$ cat config.mk
export PLATFORM = asap7
export DESIGN_NAME = core_memory_arbiter
export DESIGN_NICKNAME = d
export VERILOG_FILES = /design/src/rtl/core_memory_pkg.sv /design/src/rtl/memory_region_decoder.sv /design/src/rtl/core_memory_arbiter.sv
export SDC_FILE = /design/constraint.sdc
export NUM_CORES = 1
export LEC_CHECK = 0
export ABC_CLOCK_PERIOD_IN_PS = 250
export BUFFER_PORTS_ARGS = -buffer_cell BUFx4_ASAP7_75t_R
export CAP_MARGIN = 20
export CORE_MARGIN = 2.5
export CORE_UTILIZATION = 48
export CORNER = BC
export CTS_CLUSTER_SIZE = 25
export DETAILED_ROUTE_END_ITERATION = 12
export HOLD_SLACK_MARGIN = 6.0
export PLACE_DENSITY_LB_ADDON = 0.12
export SETUP_SLACK_MARGIN = 15.0
export SKIP_LAST_GASP = 1
export SLEW_MARGIN = 20
export SYNTH_ARGS = -nofsm -noshare
export SYNTH_HDL_FRONTEND = slang
export SYNTH_SLANG_ARGS = --single-unit
$ cat constraint.sdc
# times in ps, capacitances in fF
create_clock -name clk -period 250 [get_ports clk]
set_input_delay 12.5 -clock clk [delete_from_list [all_inputs] [get_ports clk]]
set_output_delay 12.5 -clock clk [all_outputs]
set_load 1 [all_outputs]
$ cat src/rtl/core_memory_pkg.sv
// ----------------------------------------------------------------------------
// core_memory_pkg
// Shared definitions for the core memory arbiter:
//   - arb_state_e        : arbiter FSM states (IDLE / ISSUE_x / RESP_x)
//   - ENC_IDLE, ENC_RESP_*: fixed encodings of the idle and response states
//   - REGION_*_TAG       : address bits [31:24] values that map onto the SRAM
//   - addr_in_region()   : region test used by the per-port decoders
//   - state_is_resp()    : true in either response state
// ----------------------------------------------------------------------------
package core_memory_pkg;

    // Only these two top-byte windows alias onto the SRAM; everything else
    // is reported back to the requester as an access fault.
    localparam logic [7:0] REGION_LOW_TAG  = 8'h00;
    localparam logic [7:0] REGION_HIGH_TAG = 8'h80;

    localparam logic [2:0] ENC_IDLE       = 3'd0;
    localparam logic [2:0] ENC_RESP_INSTR = 3'd3;
    localparam logic [2:0] ENC_RESP_DATA  = 3'd4;

    typedef enum logic [2:0] {
        IDLE        = ENC_IDLE,
        ISSUE_INSTR = 3'd1,
        ISSUE_DATA  = 3'd2,
        RESP_INSTR  = ENC_RESP_INSTR,
        RESP_DATA   = ENC_RESP_DATA
    } arb_state_e;

    // Index of each requester in per-port arrays.
    localparam int PORT_INSTR = 0;
    localparam int PORT_DATA  = 1;

    function automatic logic addr_in_region(input logic [31:0] addr);
        return (addr[31:24] == REGION_LOW_TAG) || (addr[31:24] == REGION_HIGH_TAG);
    endfunction

    function automatic logic state_is_resp(input arb_state_e s);
        return (s == RESP_INSTR) || (s == RESP_DATA);
    endfunction

endpackage

$ cat src/rtl/memory_region_decoder.sv
// ----------------------------------------------------------------------------
// memory_region_decoder
// Classifies a 32-bit byte address as SRAM-backed or faulting and extracts the
// SRAM word address (byte offset dropped, region tag dropped).
// Ports:
//   address_i       in  32                      requester byte address
//   in_region_o     out 1                       address maps onto the SRAM
//   local_address_o out LOCAL_ADDRESS_WIDTH-2   SRAM word address
// ----------------------------------------------------------------------------
module memory_region_decoder
    import core_memory_pkg::*;
#(
    parameter int LOCAL_ADDRESS_WIDTH = 24
) (
    input  logic [31:0]                    address_i,
    output logic                           in_region_o,
    output logic [LOCAL_ADDRESS_WIDTH-3:0] local_address_o
);

    // The SRAM is word-wide; byte lanes are chosen by byte select instead.
    logic unused_byte_offset;

    assign in_region_o        = addr_in_region(address_i);
    assign local_address_o    = address_i[LOCAL_ADDRESS_WIDTH-1:2];
    assign unused_byte_offset = ^address_i[1:0];

endmodule

$ cat src/rtl/core_memory_arbiter.sv
// ----------------------------------------------------------------------------
// core_memory_arbiter
// Shares one single-port synchronous SRAM between an instruction-fetch port
// and a load/store data port. Every access takes exactly two cycles from
// grant to its response cycle: grant (IDLE or RESP_x) -> ISSUE_x -> RESP_x.
// A new grant may be taken in a RESP cycle, so held requests stream
// back-to-back with one response every two cycles.
//
// Configuration:
//   MEM_ARB_ROUND_ROBIN_EN  defined   : simultaneous requests alternate,
//                                       starting with the data port.
//                           undefined : data port always wins a tie.
//
// Ports:
//   clk, rst_n                         clock, async active-low reset
//   instruction_memoryAddress  in  32  fetch byte address
//   instruction_memoryEnable   in  1   fetch request (held until done)
//   instruction_memoryDataRead out 32  fetch data, valid in RESP_INSTR
//   instruction_memoryBusy     out 1   request pending, not yet answered
//   instruction_memoryAccessFault out 1 out-of-region fetch (RESP cycle)
//   data_memoryAddress         in  32  load/store byte address
//   data_memoryByteSelect      in  4   byte lanes for stores
//   data_memoryEnable          in  1   load/store request
//   data_memoryWriteEnable     in  1   1 = store
//   data_memoryDataWrite       in  32  store data
//   data_memoryDataRead        out 32  load data, valid in RESP_DATA
//   data_memoryBusy            out 1
//   data_memoryAccessFault     out 1
//   sram_enable/writeEnable/byteSelect/address/dataWrite  SRAM command
//   sram_dataRead              in  32  SRAM read data, one cycle after read
// ----------------------------------------------------------------------------
module core_memory_arbiter
    import core_memory_pkg::*;
#(
    parameter int SRAM_ADDRESS_WIDTH = 24
) (
    input  logic                          clk,
    input  logic                          rst_n,

    input  logic [31:0]                   instruction_memoryAddress,
    input  logic                          instruction_memoryEnable,
    output logic [31:0]                   instruction_memoryDataRead,
    output logic                          instruction_memoryBusy,
    output logic                          instruction_memoryAccessFault,

    input  logic [31:0]                   data_memoryAddress,
    input  logic [3:0]                    data_memoryByteSelect,
    input  logic                          data_memoryEnable,
    input  logic                          data_memoryWriteEnable,
    input  logic [31:0]                   data_memoryDataWrite,
    output logic [31:0]                   data_memoryDataRead,
    output logic                          data_memoryBusy,
    output logic                          data_memoryAccessFault,

    output logic                          sram_enable,
    output logic                          sram_writeEnable,
    output logic [3:0]                    sram_byteSelect,
    output logic [SRAM_ADDRESS_WIDTH-3:0] sram_address,
    output logic [31:0]                   sram_dataWrite,
    input  logic [31:0]                   sram_dataRead
);

    localparam int WA = SRAM_ADDRESS_WIDTH - 2;

    // ------------------------------------------------------------------
    // Per-port address decode
    // ------------------------------------------------------------------
    logic [31:0]   port_addr      [2];
    logic [1:0]    port_in_region;
    logic [WA-1:0] port_word      [2];

    assign port_addr[PORT_INSTR] = instruction_memoryAddress;
    assign port_addr[PORT_DATA]  = data_memoryAddress;

    generate
        for (genvar gi = 0; gi < 2; gi++) begin : g_decode
            memory_region_decoder #(
                .LOCAL_ADDRESS_WIDTH(SRAM_ADDRESS_WIDTH)
            ) u_decoder (
                .address_i      (port_addr[gi]),
                .in_region_o    (port_in_region[gi]),
                .local_address_o(port_word[gi])
            );
        end
    endgenerate

    // ------------------------------------------------------------------
    // State and captured request
    // ------------------------------------------------------------------
    arb_state_e    state_q, state_d;
    logic [WA-1:0] addr_q, addr_d;
    logic [3:0]    be_q, be_d;
    logic          we_q, we_d;
    logic [31:0]   wdata_q, wdata_d;
    logic          fault_q, fault_d;

`ifdef MEM_ARB_ROUND_ROBIN_EN
    // 1 when the most recent grant went to the data port. Cleared at reset
    // so that the first tie goes to data.
    logic last_data_q, last_data_d;
`endif

    logic grant_instr;
    logic grant_data;
    logic grant_any;
    logic can_grant;

    // Selected request, valid only in a grant cycle.
    logic [WA-1:0] sel_addr;
    logic [3:0]    sel_be;
    logic          sel_we;
    logic [31:0]   sel_wdata;
    logic          sel_fault;

    // ------------------------------------------------------------------
    // Arbitration
    // ------------------------------------------------------------------
    always_comb begin
        grant_instr = 1'b0;
        grant_data  = 1'b0;
        // Gating with rst_n keeps the combinational grant path (and so the
        // SRAM address/data) quiet while reset is held.
        can_grant   = rst_n && ((state_q == IDLE) || state_is_resp(state_q));

        if (can_grant) begin
            if (data_memoryEnable && instruction_memoryEnable) begin
`ifdef MEM_ARB_ROUND_ROBIN_EN
                if (last_data_q) begin
                    grant_instr = 1'b1;
                end else begin
                    grant_data = 1'b1;
                end
`else
                grant_data = 1'b1;
`endif
            end else if (data_memoryEnable) begin
                grant_data = 1'b1;
            end else if (instruction_memoryEnable) begin
                grant_instr = 1'b1;
            end
        end
        grant_any = grant_instr | grant_data;
    end

    always_comb begin
        sel_addr  = port_word[PORT_INSTR];
        sel_be    = 4'b1111;
        sel_we    = 1'b0;
        sel_wdata = 32'h0;
        sel_fault = ~port_in_region[PORT_INSTR];
        if (grant_data) begin
            sel_addr  = port_word[PORT_DATA];
            sel_be    = data_memoryByteSelect;
            sel_we    = data_memoryWriteEnable;
            sel_wdata = data_memoryDataWrite;
            sel_fault = ~port_in_region[PORT_DATA];
        end
    end

    // ------------------------------------------------------------------
    // Next state and request capture
    // ------------------------------------------------------------------
    always_comb begin
        state_d = state_q;
        addr_d  = addr_q;
        be_d    = be_q;
        we_d    = we_q;
        wdata_d = wdata_q;
        fault_d = fault_q;
`ifdef MEM_ARB_ROUND_ROBIN_EN
        last_data_d = last_data_q;
`endif

        case (state_q)
            IDLE, RESP_INSTR, RESP_DATA: begin
                if (grant_data) begin
                    state_d = ISSUE_DATA;
                end else if (grant_instr) begin
                    state_d = ISSUE_INSTR;
                end else begin
                    state_d = IDLE;
                end
            end
            ISSUE_INSTR: state_d = RESP_INSTR;
            ISSUE_DATA:  state_d = RESP_DATA;
            default:     state_d = IDLE;
        endcase

        if (grant_any) begin
            addr_d  = sel_addr;
            be_d    = sel_be;
            we_d    = sel_we;
            wdata_d = sel_wdata;
            fault_d = sel_fault;
`ifdef MEM_ARB_ROUND_ROBIN_EN
            last_data_d = grant_data;
`endif
        end
    end

    always_ff @(posedge clk or negedge rst_n) begin
        if (!rst_n) begin
            state_q <= IDLE;
            addr_q  <= '0;
            be_q    <= '0;
            we_q    <= 1'b0;
            wdata_q <= '0;
            fault_q <= 1'b0;
        end else begin
            state_q <= state_d;
            addr_q  <= addr_d;
            be_q    <= be_d;
            we_q    <= we_d;
            wdata_q <= wdata_d;
            fault_q <= fault_d;
        end
    end

`ifdef MEM_ARB_ROUND_ROBIN_EN
    always_ff @(posedge clk or negedge rst_n) begin
        if (!rst_n) begin
            last_data_q <= 1'b0;
        end else begin
            last_data_q <= last_data_d;
        end
    end
`endif

    // ------------------------------------------------------------------
    // SRAM command
    // In the grant cycle the address/lanes/data already follow the selected
    // port, but the strobe stays low: the access is only committed in ISSUE
    // from the captured copy. That way a reset arriving before ISSUE ends
    // never lets a write reach the array, and the first cycle after reset
    // release (always IDLE) can never write.
    // ------------------------------------------------------------------
    always_comb begin
        sram_enable      = 1'b0;
        sram_writeEnable = 1'b0;
        sram_byteSelect  = 4'b0000;
        sram_address     = '0;
        sram_dataWrite   = 32'h0;

        if (grant_any) begin
            sram_byteSelect = sel_be;
            sram_address    = sel_addr;
            sram_dataWrite  = sel_wdata;
        end else if ((state_q == ISSUE_INSTR) || (state_q == ISSUE_DATA)) begin
            sram_enable      = ~fault_q;
            sram_writeEnable = we_q & ~fault_q;
            sram_byteSelect  = be_q;
            sram_address     = addr_q;
            sram_dataWrite   = wdata_q;
        end
    end

    // ------------------------------------------------------------------
    // Requester responses
    // Read data is forwarded only for successful reads in the owning port's
    // response cycle; stores and faults return zero.
    // ------------------------------------------------------------------
    always_comb begin
        instruction_memoryBusy        = instruction_memoryEnable && (state_q != RESP_INSTR);
        data_memoryBusy               = data_memoryEnable && (state_q != RESP_DATA);
        instruction_memoryAccessFault = (state_q == RESP_INSTR) && fault_q;
        data_memoryAccessFault        = (state_q == RESP_DATA) && fault_q;
        instruction_memoryDataRead    = 32'h0;
        data_memoryDataRead           = 32'h0;

        if ((state_q == RESP_INSTR) && !fault_q) begin
            instruction_memoryDataRead = sram_dataRead;
        end
        if ((state_q == RESP_DATA) && !fault_q && !we_q) begin
            data_memoryDataRead = sram_dataRead;
        end
    end

endmodule
==> impl_metrics.py, run 1 <==
metrics = {
    "placed_design": {
        "io_buffers": 258,
        "gpl.final_weighted_congestion": 0.578,
        "place.detailed.hpwl_mm": 1.81,
        "preCtsSetupSlack_ps": 34.6,
        "placedCellCount": 829,
    },
    "detailed_routing": {
        "drcViolationCount": 0,
        "drt_wl_total_mm": 2.58,
        "dr_vias_cell": 7.34,
        "detailroute.wirelength.m4_um": 614,
        "drt-m2-wl_um": 726,
        "drt_iter0_markers": 314,
        "final_antenna_net_count": 0,
        "wl_m3_mm": 1.09,
        "drt_pre_antenna_iters": 4,
        "wl_per_cell_um": 2.66,
        "route.vias.total": 7103,
    },
    "logic_synthesis": {
        "mean_post_synth_cell_area_um2": 0.136,
        "synth_cells": 468,
        "ys.warnings.count": 1,
        "yosysSeqAreaShare_pct": 37.7,
        "synth_cell_type_count": 25,
        "ys_seq_elements": 63,
        "netlist_area_um2": 63.4,
    },
    "worst_hold_path": {
        "min-delay-path-class": "in -> reg",
        "hold_path_origin": "instruction_memoryAddress[7]",
        "min_path_cells": 4,
        "hold-path-endpoint": "addr_q[5]$_DFFE_PN0P_",
    },
    "timing": {
        "report.final.slew_viol_count": 0,
        "worst_pin_slew_ps": 177,
        "grt_setup_unrepaired": "true",
        "timing.hold.ws_ps": 6.74,
        "clock-skew-final_ps": 2.22,
        "final_min_period_over_clock_period_pct": 98.1,
        "setup_violations": 0,
        "timing.final.ws_setup_ps": 4.65,
        "setup-tns-final_ps": 0,
        "relSlewSlack_pct": 44.8,
        "clock.fmax_mhz": 4080,
        "min_period_ps": 245,
        "finalHoldViolCount": 0,
    },
    "run_status": {
        "status": "finished, final reports clean",
    },
    "critical_path": {
        "r2r_end": "wdata_q[3]$_DFFE_PN0P_",
        "timing.critical_path.required_ps": 238,
        "depth_of_the_worst_register_to_register_path": 7,
        "slowest_delay_ps": 52,
        "crit_type": "reg -> out",
        "crit_family": "buffers and inverters",
        "cp_slowest_cell": "DFFASRHQNx1",
        "data_arrival_at_the_endpoint_of_the_critical_path_ps": 233,
        "critical_path_buf_inv_count": 3,
        "cp-start-kind": "register",
        "origin_of_the_critical_flop_to_flop_path": "state_q[2]$_DFF_PN0_",
        "timing.critical_path.cells": "INVx1, AND3x4, OA21x2, BUFx6f, AO32x1, BUFx4",
        "critical_path.endpoint_type": "output pin",
        "worst-r2r-setup-slack_ps": 23,
        "crit_path_max_fanout": 16,
    },
    "floorplan": {
        "io-pin-count": 265,
        "starting_utilization_of_the_core_area_pct": 50.0,
        "die_width_um": 16.5,
        "coreArea_um2": 127,
        "die-area_um2": 272,
        "fp-row-count": 41,
        "die-height_um": 16.5,
    },
    "power_and_ir_drop": {
        "peakVddDrop_v": 0.00821,
        "clock_power_share_pct": 10.0,
        "finalPower_mw": 2.93,
        "intPower_mw": 1.83,
        "pwr_density_nw_per_um2": 28200,
        "p_switching_mw": 1.11,
        "share_of_total_power_in_combinational_logic_pct": 64.7,
        "cellLeakagePower_nw": 61.7,
        "p_seq_share_pct": 25.3,
        "netSwitchingFraction_pct": 37.7,
    },
    "final_layout": {
        "ff_latch_area_um2": 23.9,
        "nets_finish": 1019,
        "multi_input_area_um2": 33.1,
        "nFillCells": 592,
        "mostFrequentLayoutCell": "BUFx4",
        "final_cell_mix": "266 x BUFx4, 97 x BUFx2, 65 x AO32x1, 63 x DFFASRHQNx1, 63 x TIEHIx1",
        "instances_no_fill": 968,
        "areaGrowthSynthToFinish_pct": 64.3,
        "final_layout_size_suffix_gt1_share_pct": 56.4,
        "antenna-diode-count": 0,
    },
    "clock_tree": {
        "cts_sinks": 63,
        "worst_setup_hold_path_clk_slew_ps": 16,
        "clock_tree.root_cell": "BUFx4",
        "cts-htree-levels": 3,
        "clock_path_buffers": 2,
        "cts_tree": "done",
        "cts_buffers": 9,
        "insertion_delay_ps": 45,
    },
    "global_route": {
        "grt_start_max_net_pins": 89,
        "grt_util_all_layers_pct": 10.4,
        "global_route_congestion_overflow_total": 0,
        "grt_first_pass_wirelength_mm": 3.56,
        "via_count_of_the_first_global_routing_pass": 6088,
    },
    "flow_run": {
        "max-cap-violations": 0,
    },
}
[power groups by stage]
stage | Combinational (mW) | Clock, mW | Sequential [mW]
final | 1.90 | 0.294 | 0.741
after global routing | 1.98 | 0.304 | 0.752
after CTS | 1.81 | 0.292 | 0.740
after detailed placement | 1.67 | 0 | 0.756
after global placement | 1.66 | 0 | 0.754
after floorplan | 1.07 | 0 | 0.738
[registers in the layout, summed over array words and instances (netlist names)]
| signal | cells |
|---|---|
| addr_q | 22 |
| state_q | 3 |
| we_q | 1 |
| fault_q | 1 |
| be_q | 4 |
| wdata_q | 32 |
[per-layer routing]
metal | share of wire (%) | track usage, % | up-vias
M7 | 0 | 0 | -
M6 | 0 | 0 | 0
M5 | 5.9 | 4.02 | 0
M4 | 24 | 8.88 | 108
M3 | 42 | 18.2 | 808
M2 | 28 | 20.8 | 3663
M1 | - | - | 2524
[worst max path at each step]
stage,cells after the start,from,to
final,6,state_q[1]$_DFF_PN0_,sram_dataWrite[18]
after global routing,6,state_q[1]$_DFF_PN0_,sram_dataWrite[18]
after CTS,5,state_q[1]$_DFF_PN0_,sram_address[3]
after detailed placement,5,state_q[2]$_DFF_PN0_,fault_q$_DFFE_PN0P_
after global placement,5,state_q[2]$_DFF_PN0_,fault_q$_DFFE_PN0P_
after floorplan,8,state_q[2]$_DFF_PN0_,addr_q[10]$_DFFE_PN0P_
[Yosys cell counts, drive strengths merged]
master,instances,area share (%)
AO32,65,12
DFFASRHQN,63,38
OR3,24,3.3
BUF,57,7.4
INV,55,3.8
TIEHI,1,0.069
OR4,4,0.64
AND3,37,5.1
AOI21,4,0.74
AO222,11,3.0
OA211,4,0.74
NAND2,2,0.28
AND4,1,0.16
OAI22,4,0.92
AO221,13,3.0
NOR2,12,1.7
OA21,4,0.64
AND2,38,5.2
OR2,24,3.3
AOI22,44,10
XOR2,1,0.25
[kinds of logic after synthesis]
kind of cell              after synthesis  share of synthesized area, %
xor gates and xnor gates                1                         0.253
buffers and inverters                 112                          11.2
other                                   1                        0.0690
DFF                                    63                          37.7
and+or+nand+nor                       142                          19.7
AOI/OAI and AO/OA                     149                          31.1
[through the flow]
| step | utilization, % | area, um^2 |
|---|---|---|
| after floorplan | - | 66.1 |
| after global placement | 72.4 | 91.7 |
| after detailed placement | 72.4 | 91.7 |
| after CTS | 80.6 | 102 |
| after global routing | 82.2 | 104 |
| final | 82.2 | 104 |
[cell type report]
class                      count  share of cell area [%]
multi-input combinational    295                    31.8
clock inverter                 2                   0.154
tap                           82                    2.29
timing repair buffer         395                    36.4
tie                           63                    2.64
clock buffer                  13                    1.47
inverter                      55                    2.34
sequential                    63                    22.9
[timing repair]
action	CTS	global route
pin swaps	5	8
hold buffers	95	0
cloned	3	6
setup buffers	11	9
endpoints found under the hold margin	71	0
gates resized for setup	16	25
endpoints found under the setup margin	121	151
[worst reg2reg max path, stage delays in order (launching register included)]
cell and delay [ps]:
DFFASRHQNx1 59, BUFx6f 22, INVx3 6, OR3x1 23, AO221x2 35, BUFx3 22, BUFx6f 21, AO32x1 36
Note: power is estimated with default switching activity, not from simulation.
==> inputs of run 2 (changes only) <==
--- a/config.mk
+++ b/config.mk
@@ -8,9 +8,10 @@
 export ABC_CLOCK_PERIOD_IN_PS = 250
 export BUFFER_PORTS_ARGS = -buffer_cell BUFx4_ASAP7_75t_R
 export CAP_MARGIN = 20
-export CORE_MARGIN = 2.5
+export CORE_MARGIN = 1.5
 export CORE_UTILIZATION = 48
 export CORNER = BC
+export CTS_BUF_LIST = BUFx8_ASAP7_75t_R
 export CTS_CLUSTER_SIZE = 25
 export DETAILED_ROUTE_END_ITERATION = 12
 export HOLD_SLACK_MARGIN = 6.0
==> run 2 against run 1 <==
Critical path depth unchanged. Critical endpoint is now sram_address[0]. Largest power group unchanged. Power up 4.0%. Setup slack better by 5.8 ps. Non-clock buffer count down 30. Clock power up 19%.
==> impl_metrics.py, run 2 (synthesis gave the netlist of run 1 again) <==
metrics = {
    "run_status": {
        "status": "finished, final reports clean",
    },
    "final_layout": {
        "largest_reg_flops": 32,
        "nets_finish": 994,
        "mostFrequentLayoutCell": "BUFx4",
        "nFillCells": 614,
        "instances_no_fill": 944,
        "antenna-diode-count": 0,
        "largest_register": "wdata_q",
        "layout_top_registers": "wdata_q (32), addr_q (22), be_q (4)",
        "areaGrowthSynthToFinish_pct": 63.8,
        "final_layout_size_suffix_gt1_share_pct": 55.1,
        "post-route-cell-area_um2": 104,
        "finalCoreUtilization_pct": 80.0,
        "final_cell_mix": "232 x BUFx4, 65 x AO32x1, 63 x DFFASRHQNx1, 63 x TIEHIx1, 63 x BUFx2",
    },
    "floorplan": {
        "starting_utilization_of_the_core_area_pct": 48.9,
        "die-area_um2": 210,
        "die_width_um": 14.5,
        "fp-row-count": 42,
        "die-height_um": 14.5,
        "io-pin-count": 265,
        "coreArea_um2": 130,
    },
    "worst_hold_path": {
        "min_path_cells": 3,
        "min-delay-path-class": "in -> reg",
        "hold_path_origin": "data_memoryDataWrite[18]",
        "hold-path-endpoint": "wdata_q[18]$_DFFE_PN0P_",
    },
    "timing": {
        "grt_setup_unrepaired": "true",
        "setup_violations": 0,
        "final_min_period_over_clock_period_pct": 95.8,
        "report.final.slew_viol_count": 0,
        "relSlewSlack_pct": 46.6,
        "worst_pin_slew_ps": 171,
        "min_period_ps": 240,
        "clock.fmax_mhz": 4170,
        "setup-tns-final_ps": 0,
        "timing.hold.ws_ps": 7.26,
        "finalHoldViolCount": 0,
        "clock-skew-final_ps": 3.04,
    },
    "clock_tree": {
        "insertion_delay_ps": 41,
        "clock_tree.root_cell": "BUFx8",
        "cts_buffers": 9,
        "worst_setup_hold_path_clk_slew_ps": 11,
        "cts_tree": "done",
        "cts_sinks": 63,
        "cts-htree-levels": 3,
        "clock_path_buffers": 2,
    },
    "detailed_routing": {
        "drt_iter0_markers": 201,
        "dr_vias_cell": 7.43,
        "drcViolationCount": 0,
        "final_antenna_net_count": 0,
        "route.vias.total": 7014,
        "drt_wl_total_mm": 2.34,
        "wl_per_cell_um": 2.48,
        "drt_pre_antenna_iters": 5,
    },
    "global_route": {
        "grt.m4_usage_pct": 5.73,
        "grt_most_used_layer": "M2",
        "via_count_of_the_first_global_routing_pass": 6110,
        "grt_util_m3_pct": 23.4,
        "grt_start_max_net_pins": 89,
        "grt_util_all_layers_pct": 12.2,
        "grt_first_pass_wirelength_mm": 3.30,
        "gr-usage-m2_pct": 26.9,
        "global_route_congestion_overflow_total": 0,
    },
    "power_and_ir_drop": {
        "cellLeakagePower_nw": 62.3,
        "pwr_density_nw_per_um2": 29400,
        "peakVddDrop_v": 0.00918,
    },
    "critical_path": {
        "critical_path.endpoint_type": "output pin",
        "depth_of_the_worst_register_to_register_path": 7,
        "crit_type": "reg -> out",
        "origin_of_the_critical_flop_to_flop_path": "state_q[1]$_DFF_PN0_",
        "r2r_end": "wdata_q[9]$_DFFE_PN0P_",
        "cp-start-kind": "register",
        "crit_path_max_fanout": 7,
        "timing.critical_path.required_ps": 238,
        "worst-r2r-setup-slack_ps": 34,
        "data_arrival_at_the_endpoint_of_the_critical_path_ps": 227,
    },
    "placed_design": {
        "placedInstanceArea_um2": 91.7,
        "gpl.final_weighted_congestion": 0.586,
        "placedCellCount": 828,
        "place.detailed.hpwl_mm": 1.56,
        "io_buffers": 258,
    },
    "flow_run": {
        "max-cap-violations": 0,
    },
}
run 2: cell types whose count changed in the layout (fill, tap and decap cells not counted), sizes merged:
| cell | delta |
|---|---|
| AND2 | +1 |
| BUF | -32 |
| INV | +1 |
| OA21 | +4 |
run 2: critical path, cell delays in order, from the launching register on:
cell	delay [ps]
DFFASRHQNx1	51
INVx1	14
AND3x4	25
BUFx6f	15
OA21x2	25
AO222x2	34
BUFx4	19
run 2: where the power goes:
part / internal (mW) / switching [mW] / leakage [nW]
combinational: 1.08 / 0.876 / 53.1
sequential: 0.634 / 0.110 / 7.33
clock: 0.204 / 0.145 / 1.84
run 2: per-layer routing:
metal	up-vias	routed length (um)	share of wire, %
M4	120	402	17
M2	3633	743	32
M7	-	0	0
M1	2482	-	-
M5	0	98	4.2
M6	0	0	0
M3	779	1100	47
run 2: layout make-up:
type                            count  area, um^2  share of cell area [%]
Inverter                           55        2.42                    2.33
Multi-Input combinational cell    300        33.6                    32.3
Timing Repair Buffer              365        36.6                    35.3
Tie cell                           63        2.76                    2.65
Sequential cell                    63        23.9                    23.0
Clock buffer                       11        1.92                    1.85
Tap cell                           84        2.45                    2.36
Clock inverter                      3       0.233                   0.225
run 2: worst max path at each step:
stage | start | to | slack (ps) | cells past startpoint
after floorplan | state_q[2]$_DFF_PN0_ | addr_q[10]$_DFFE_PN0P_ | 62 | 8
after global placement | state_q[1]$_DFF_PN0_ | sram_address[5] | 37 | 4
after detailed placement | state_q[1]$_DFF_PN0_ | sram_address[4] | 33 | 4
after CTS | state_q[0]$_DFF_PN0_ | sram_dataWrite[1] | 11 | 6
after global routing | state_q[0]$_DFF_PN0_ | sram_address[0] | 7 | 6
final | state_q[0]$_DFF_PN0_ | sram_address[0] | 10 | 6
run 2: metrics by stage:
stage               power (mW)  setup slack (ps)
floorplan                 1.80              61.8
global placement          2.40              36.9
detailed placement        2.42              33.4
CTS                       2.85              11.0
global route              3.15              7.18
finish                    3.05              10.4
run 2: timing repair:
action                     4_1_cts  5_1_grt
hold buffers                    55        8
hold endpoints to repair        52        8
setup endpoints to repair      100       84
setup buffers                    7       16
gates cloned                     3       13
gates resized for setup         15       48
pin swaps                        4       40
==> inputs of run 3 (changes only) <==
==> constraint.sdc (replaced) <==
# times in ps, capacitances in fF
create_clock -name clk -period 250 [get_ports clk]
set_input_delay 25 -clock clk [delete_from_list [all_inputs] [get_ports clk]]
set_output_delay 25 -clock clk [all_outputs]
set_load 1 [all_outputs]
==> run 3 against run 2 <==
Combinational power grew 12%. Die area did not move. Fmax is 1.6% lower. Largest power group unchanged. Via count grew 0.64%. Sequential power is 0.8% higher. First-iteration DRC count up 16%. Sequential share of layout area shrank 0.36 points.
==> impl_metrics.py, run 3 (synthesis gave the netlist of run 1 again) <==
metrics = {
    "run_status": {
        "status": "finished, final reports clean",
    },
    "timing": {
        "worst_pin_slew_ps": 183,
        "finalHoldViolCount": 0,
        "timing.final.ws_setup_ps": 6.57,
        "clock.fmax_mhz": 4110,
        "final_min_period_over_clock_period_pct": 97.4,
        "setup-tns-final_ps": 0,
        "timing.hold.ws_ps": 7.01,
        "min_period_ps": 243,
        "relSlewSlack_pct": 42.9,
        "report.final.slew_viol_count": 0,
        "clock-skew-final_ps": 1.33,
        "setup_violations": 0,
        "grt_setup_unrepaired": "true",
    },
    "critical_path": {
        "origin_of_the_critical_flop_to_flop_path": "state_q[0]$_DFF_PN0_",
        "data_arrival_at_the_endpoint_of_the_critical_path_ps": 218,
        "critical_path.endpoint_type": "output pin",
        "slowest_delay_ps": 48,
        "crit_path_max_fanout": 5,
        "depth_of_the_worst_register_to_register_path": 7,
        "cp_slowest_cell": "DFFASRHQNx1",
        "worst-r2r-setup-slack_ps": 18,
        "timing.critical_path.cells": "BUFx3, AND2x4, OA21x2, BUFx6f, BUFx12f, AO32x1, BUFx4f",
        "crit_end": "sram_dataWrite[4]",
        "critical_path.startpoint": "state_q[0]$_DFF_PN0_",
        "crit_type": "reg -> out",
        "cp-start-kind": "register",
        "timing.critical_path.required_ps": 225,
        "r2r_end": "wdata_q[4]$_DFFE_PN0P_",
    },
    "clock_tree": {
        "worst_setup_hold_path_clk_slew_ps": 12,
        "cts_sinks": 63,
        "cts_tree": "done",
        "cts_buffers": 9,
        "insertion_delay_ps": 39,
        "cts-htree-levels": 3,
        "clock_path_buffers": 2,
        "clock_tree.root_cell": "BUFx8",
    },
    "detailed_routing": {
        "detailroute.wirelength.m4_um": 428,
        "route.vias.total": 7059,
        "drt_wl_total_mm": 2.39,
        "drt_pre_antenna_iters": 4,
        "dr_vias_cell": 7.62,
        "final_antenna_net_count": 0,
        "wl_m3_mm": 1.10,
        "wl_per_cell_um": 2.58,
        "drcViolationCount": 0,
        "drt-m2-wl_um": 745,
        "drt_iter0_markers": 234,
    },
    "final_layout": {
        "final_cell_mix": "194 x BUFx4, 65 x AO32x1, 63 x DFFASRHQNx1, 63 x TIEHIx1, 61 x BUFx4f",
        "mostFrequentLayoutCell": "BUFx4",
        "largest_reg_flops": 32,
        "antenna-diode-count": 0,
        "areaGrowthSynthToFinish_pct": 66.4,
        "nets_finish": 975,
        "final_layout_size_suffix_gt1_share_pct": 55.3,
        "instances_no_fill": 926,
        "finalCoreUtilization_pct": 81.3,
        "layout_top_registers": "wdata_q (32), addr_q (22), be_q (4)",
        "largest_register": "wdata_q",
        "post-route-cell-area_um2": 106,
    },
    "power_and_ir_drop": {
        "netSwitchingFraction_pct": 37.7,
        "intPower_mw": 2.05,
        "peakVddDrop_v": 0.0102,
        "p_switching_mw": 1.24,
        "clock_power_share_pct": 10.5,
        "finalPower_mw": 3.28,
        "pwr_density_nw_per_um2": 31100,
        "p_seq_share_pct": 22.9,
        "cellLeakagePower_nw": 65.3,
        "share_of_total_power_in_combinational_logic_pct": 66.7,
    },
    "placed_design": {
        "place.detailed.hpwl_mm": 1.59,
        "gpl.final_weighted_congestion": 0.592,
        "placedCellCount": 833,
        "io_buffers": 258,
        "preCtsSetupSlack_ps": 24.0,
        "placedInstanceArea_um2": 92.1,
    },
    "flow_run": {
        "max-cap-violations": 0,
    },
    "global_route": {
        "via_count_of_the_first_global_routing_pass": 6279,
        "global_route_congestion_overflow_total": 0,
        "grt_util_all_layers_pct": 12.7,
        "grt_first_pass_wirelength_mm": 3.45,
        "grt_start_max_net_pins": 76,
    },
    "floorplan": {
        "die_width_um": 14.5,
        "die-height_um": 14.5,
        "starting_utilization_of_the_core_area_pct": 48.9,
        "die-area_um2": 210,
        "coreArea_um2": 130,
        "io-pin-count": 265,
        "fp-row-count": 42,
    },
    "worst_hold_path": {
        "min-delay-path-class": "in -> reg",
    },
}
## run 3: cell types whose count changed in the layout (fill, tap and decap cells not counted), sizes merged
cell	before	now
BUF	376	359
OA21	10	8
AO221	13	14
AND2	40	38
INV	58	60
## run 3: how the worst min path moves through the flow
stage,startpoint,to,slack (ps),cells past startpoint
global placement,rst_n,be_q[2]$_DFFE_PN0P_,35,1
detailed placement,rst_n,addr_q[0]$_DFFE_PN0P_,35,1
finish,data_memoryDataWrite[26],wdata_q[26]$_DFFE_PN0P_,7,2
global route,data_memoryDataWrite[15],wdata_q[15]$_DFFE_PN0P_,6,2
floorplan,rst_n,addr_q[0]$_DFFE_PN0P_,8,0
CTS,data_memoryDataWrite[26],wdata_q[26]$_DFFE_PN0P_,6,2
## run 3: worst max-delay path, delay by kind of cell, from the launching register on
kind,cells,cell delay (ps)
AO/OA/AOI/OAI,2,46
buffers and inverters,4,64
flip-flops,1,48
AND/OR/NAND/NOR,1,17
## run 3: what timing repair did
item / CTS / global route
endpoints found under the setup margin: 124 / 117
gates cloned: 11 / 6
hold buffers: 26 / 5
setup buffers: 25 / 5
resized for setup: 51 / 107
pin swaps: 41 / 48
endpoints found under the hold margin: 31 / 5
## run 3: power by group through the flow
stage / Combinational, mW / Sequential, mW / Clock, mW
2_1_floorplan: 1.07 / 0.738 / 0
3_3_place_gp: 1.66 / 0.750 / 0
3_5_place_dp: 1.68 / 0.754 / 0
4_1_cts: 1.98 / 0.738 / 0.346
5_1_grt: 2.26 / 0.759 / 0.357
6_report: 2.19 / 0.751 / 0.345
## run 3: per-layer routing
layer / global-route usage, % / part of all wire (%)
M2: 27.6 / 31
M3: 24.5 / 46
M4: 6.14 / 18
M5: 4.15 / 4.9
M6: 0 / 0
M7: 0 / 0
## run 3: layout make-up
class                   instances  area, um^2
repair buffers                349        37.1
well taps                      84        2.45
tie cells                      63        2.76
clock buffers                  10        1.75
inverters                      55        2.42
fillers                       598        24.3
flip-flops and latches         63        23.9
clock inverters                 5       0.408
multi-input cells             297        34.8
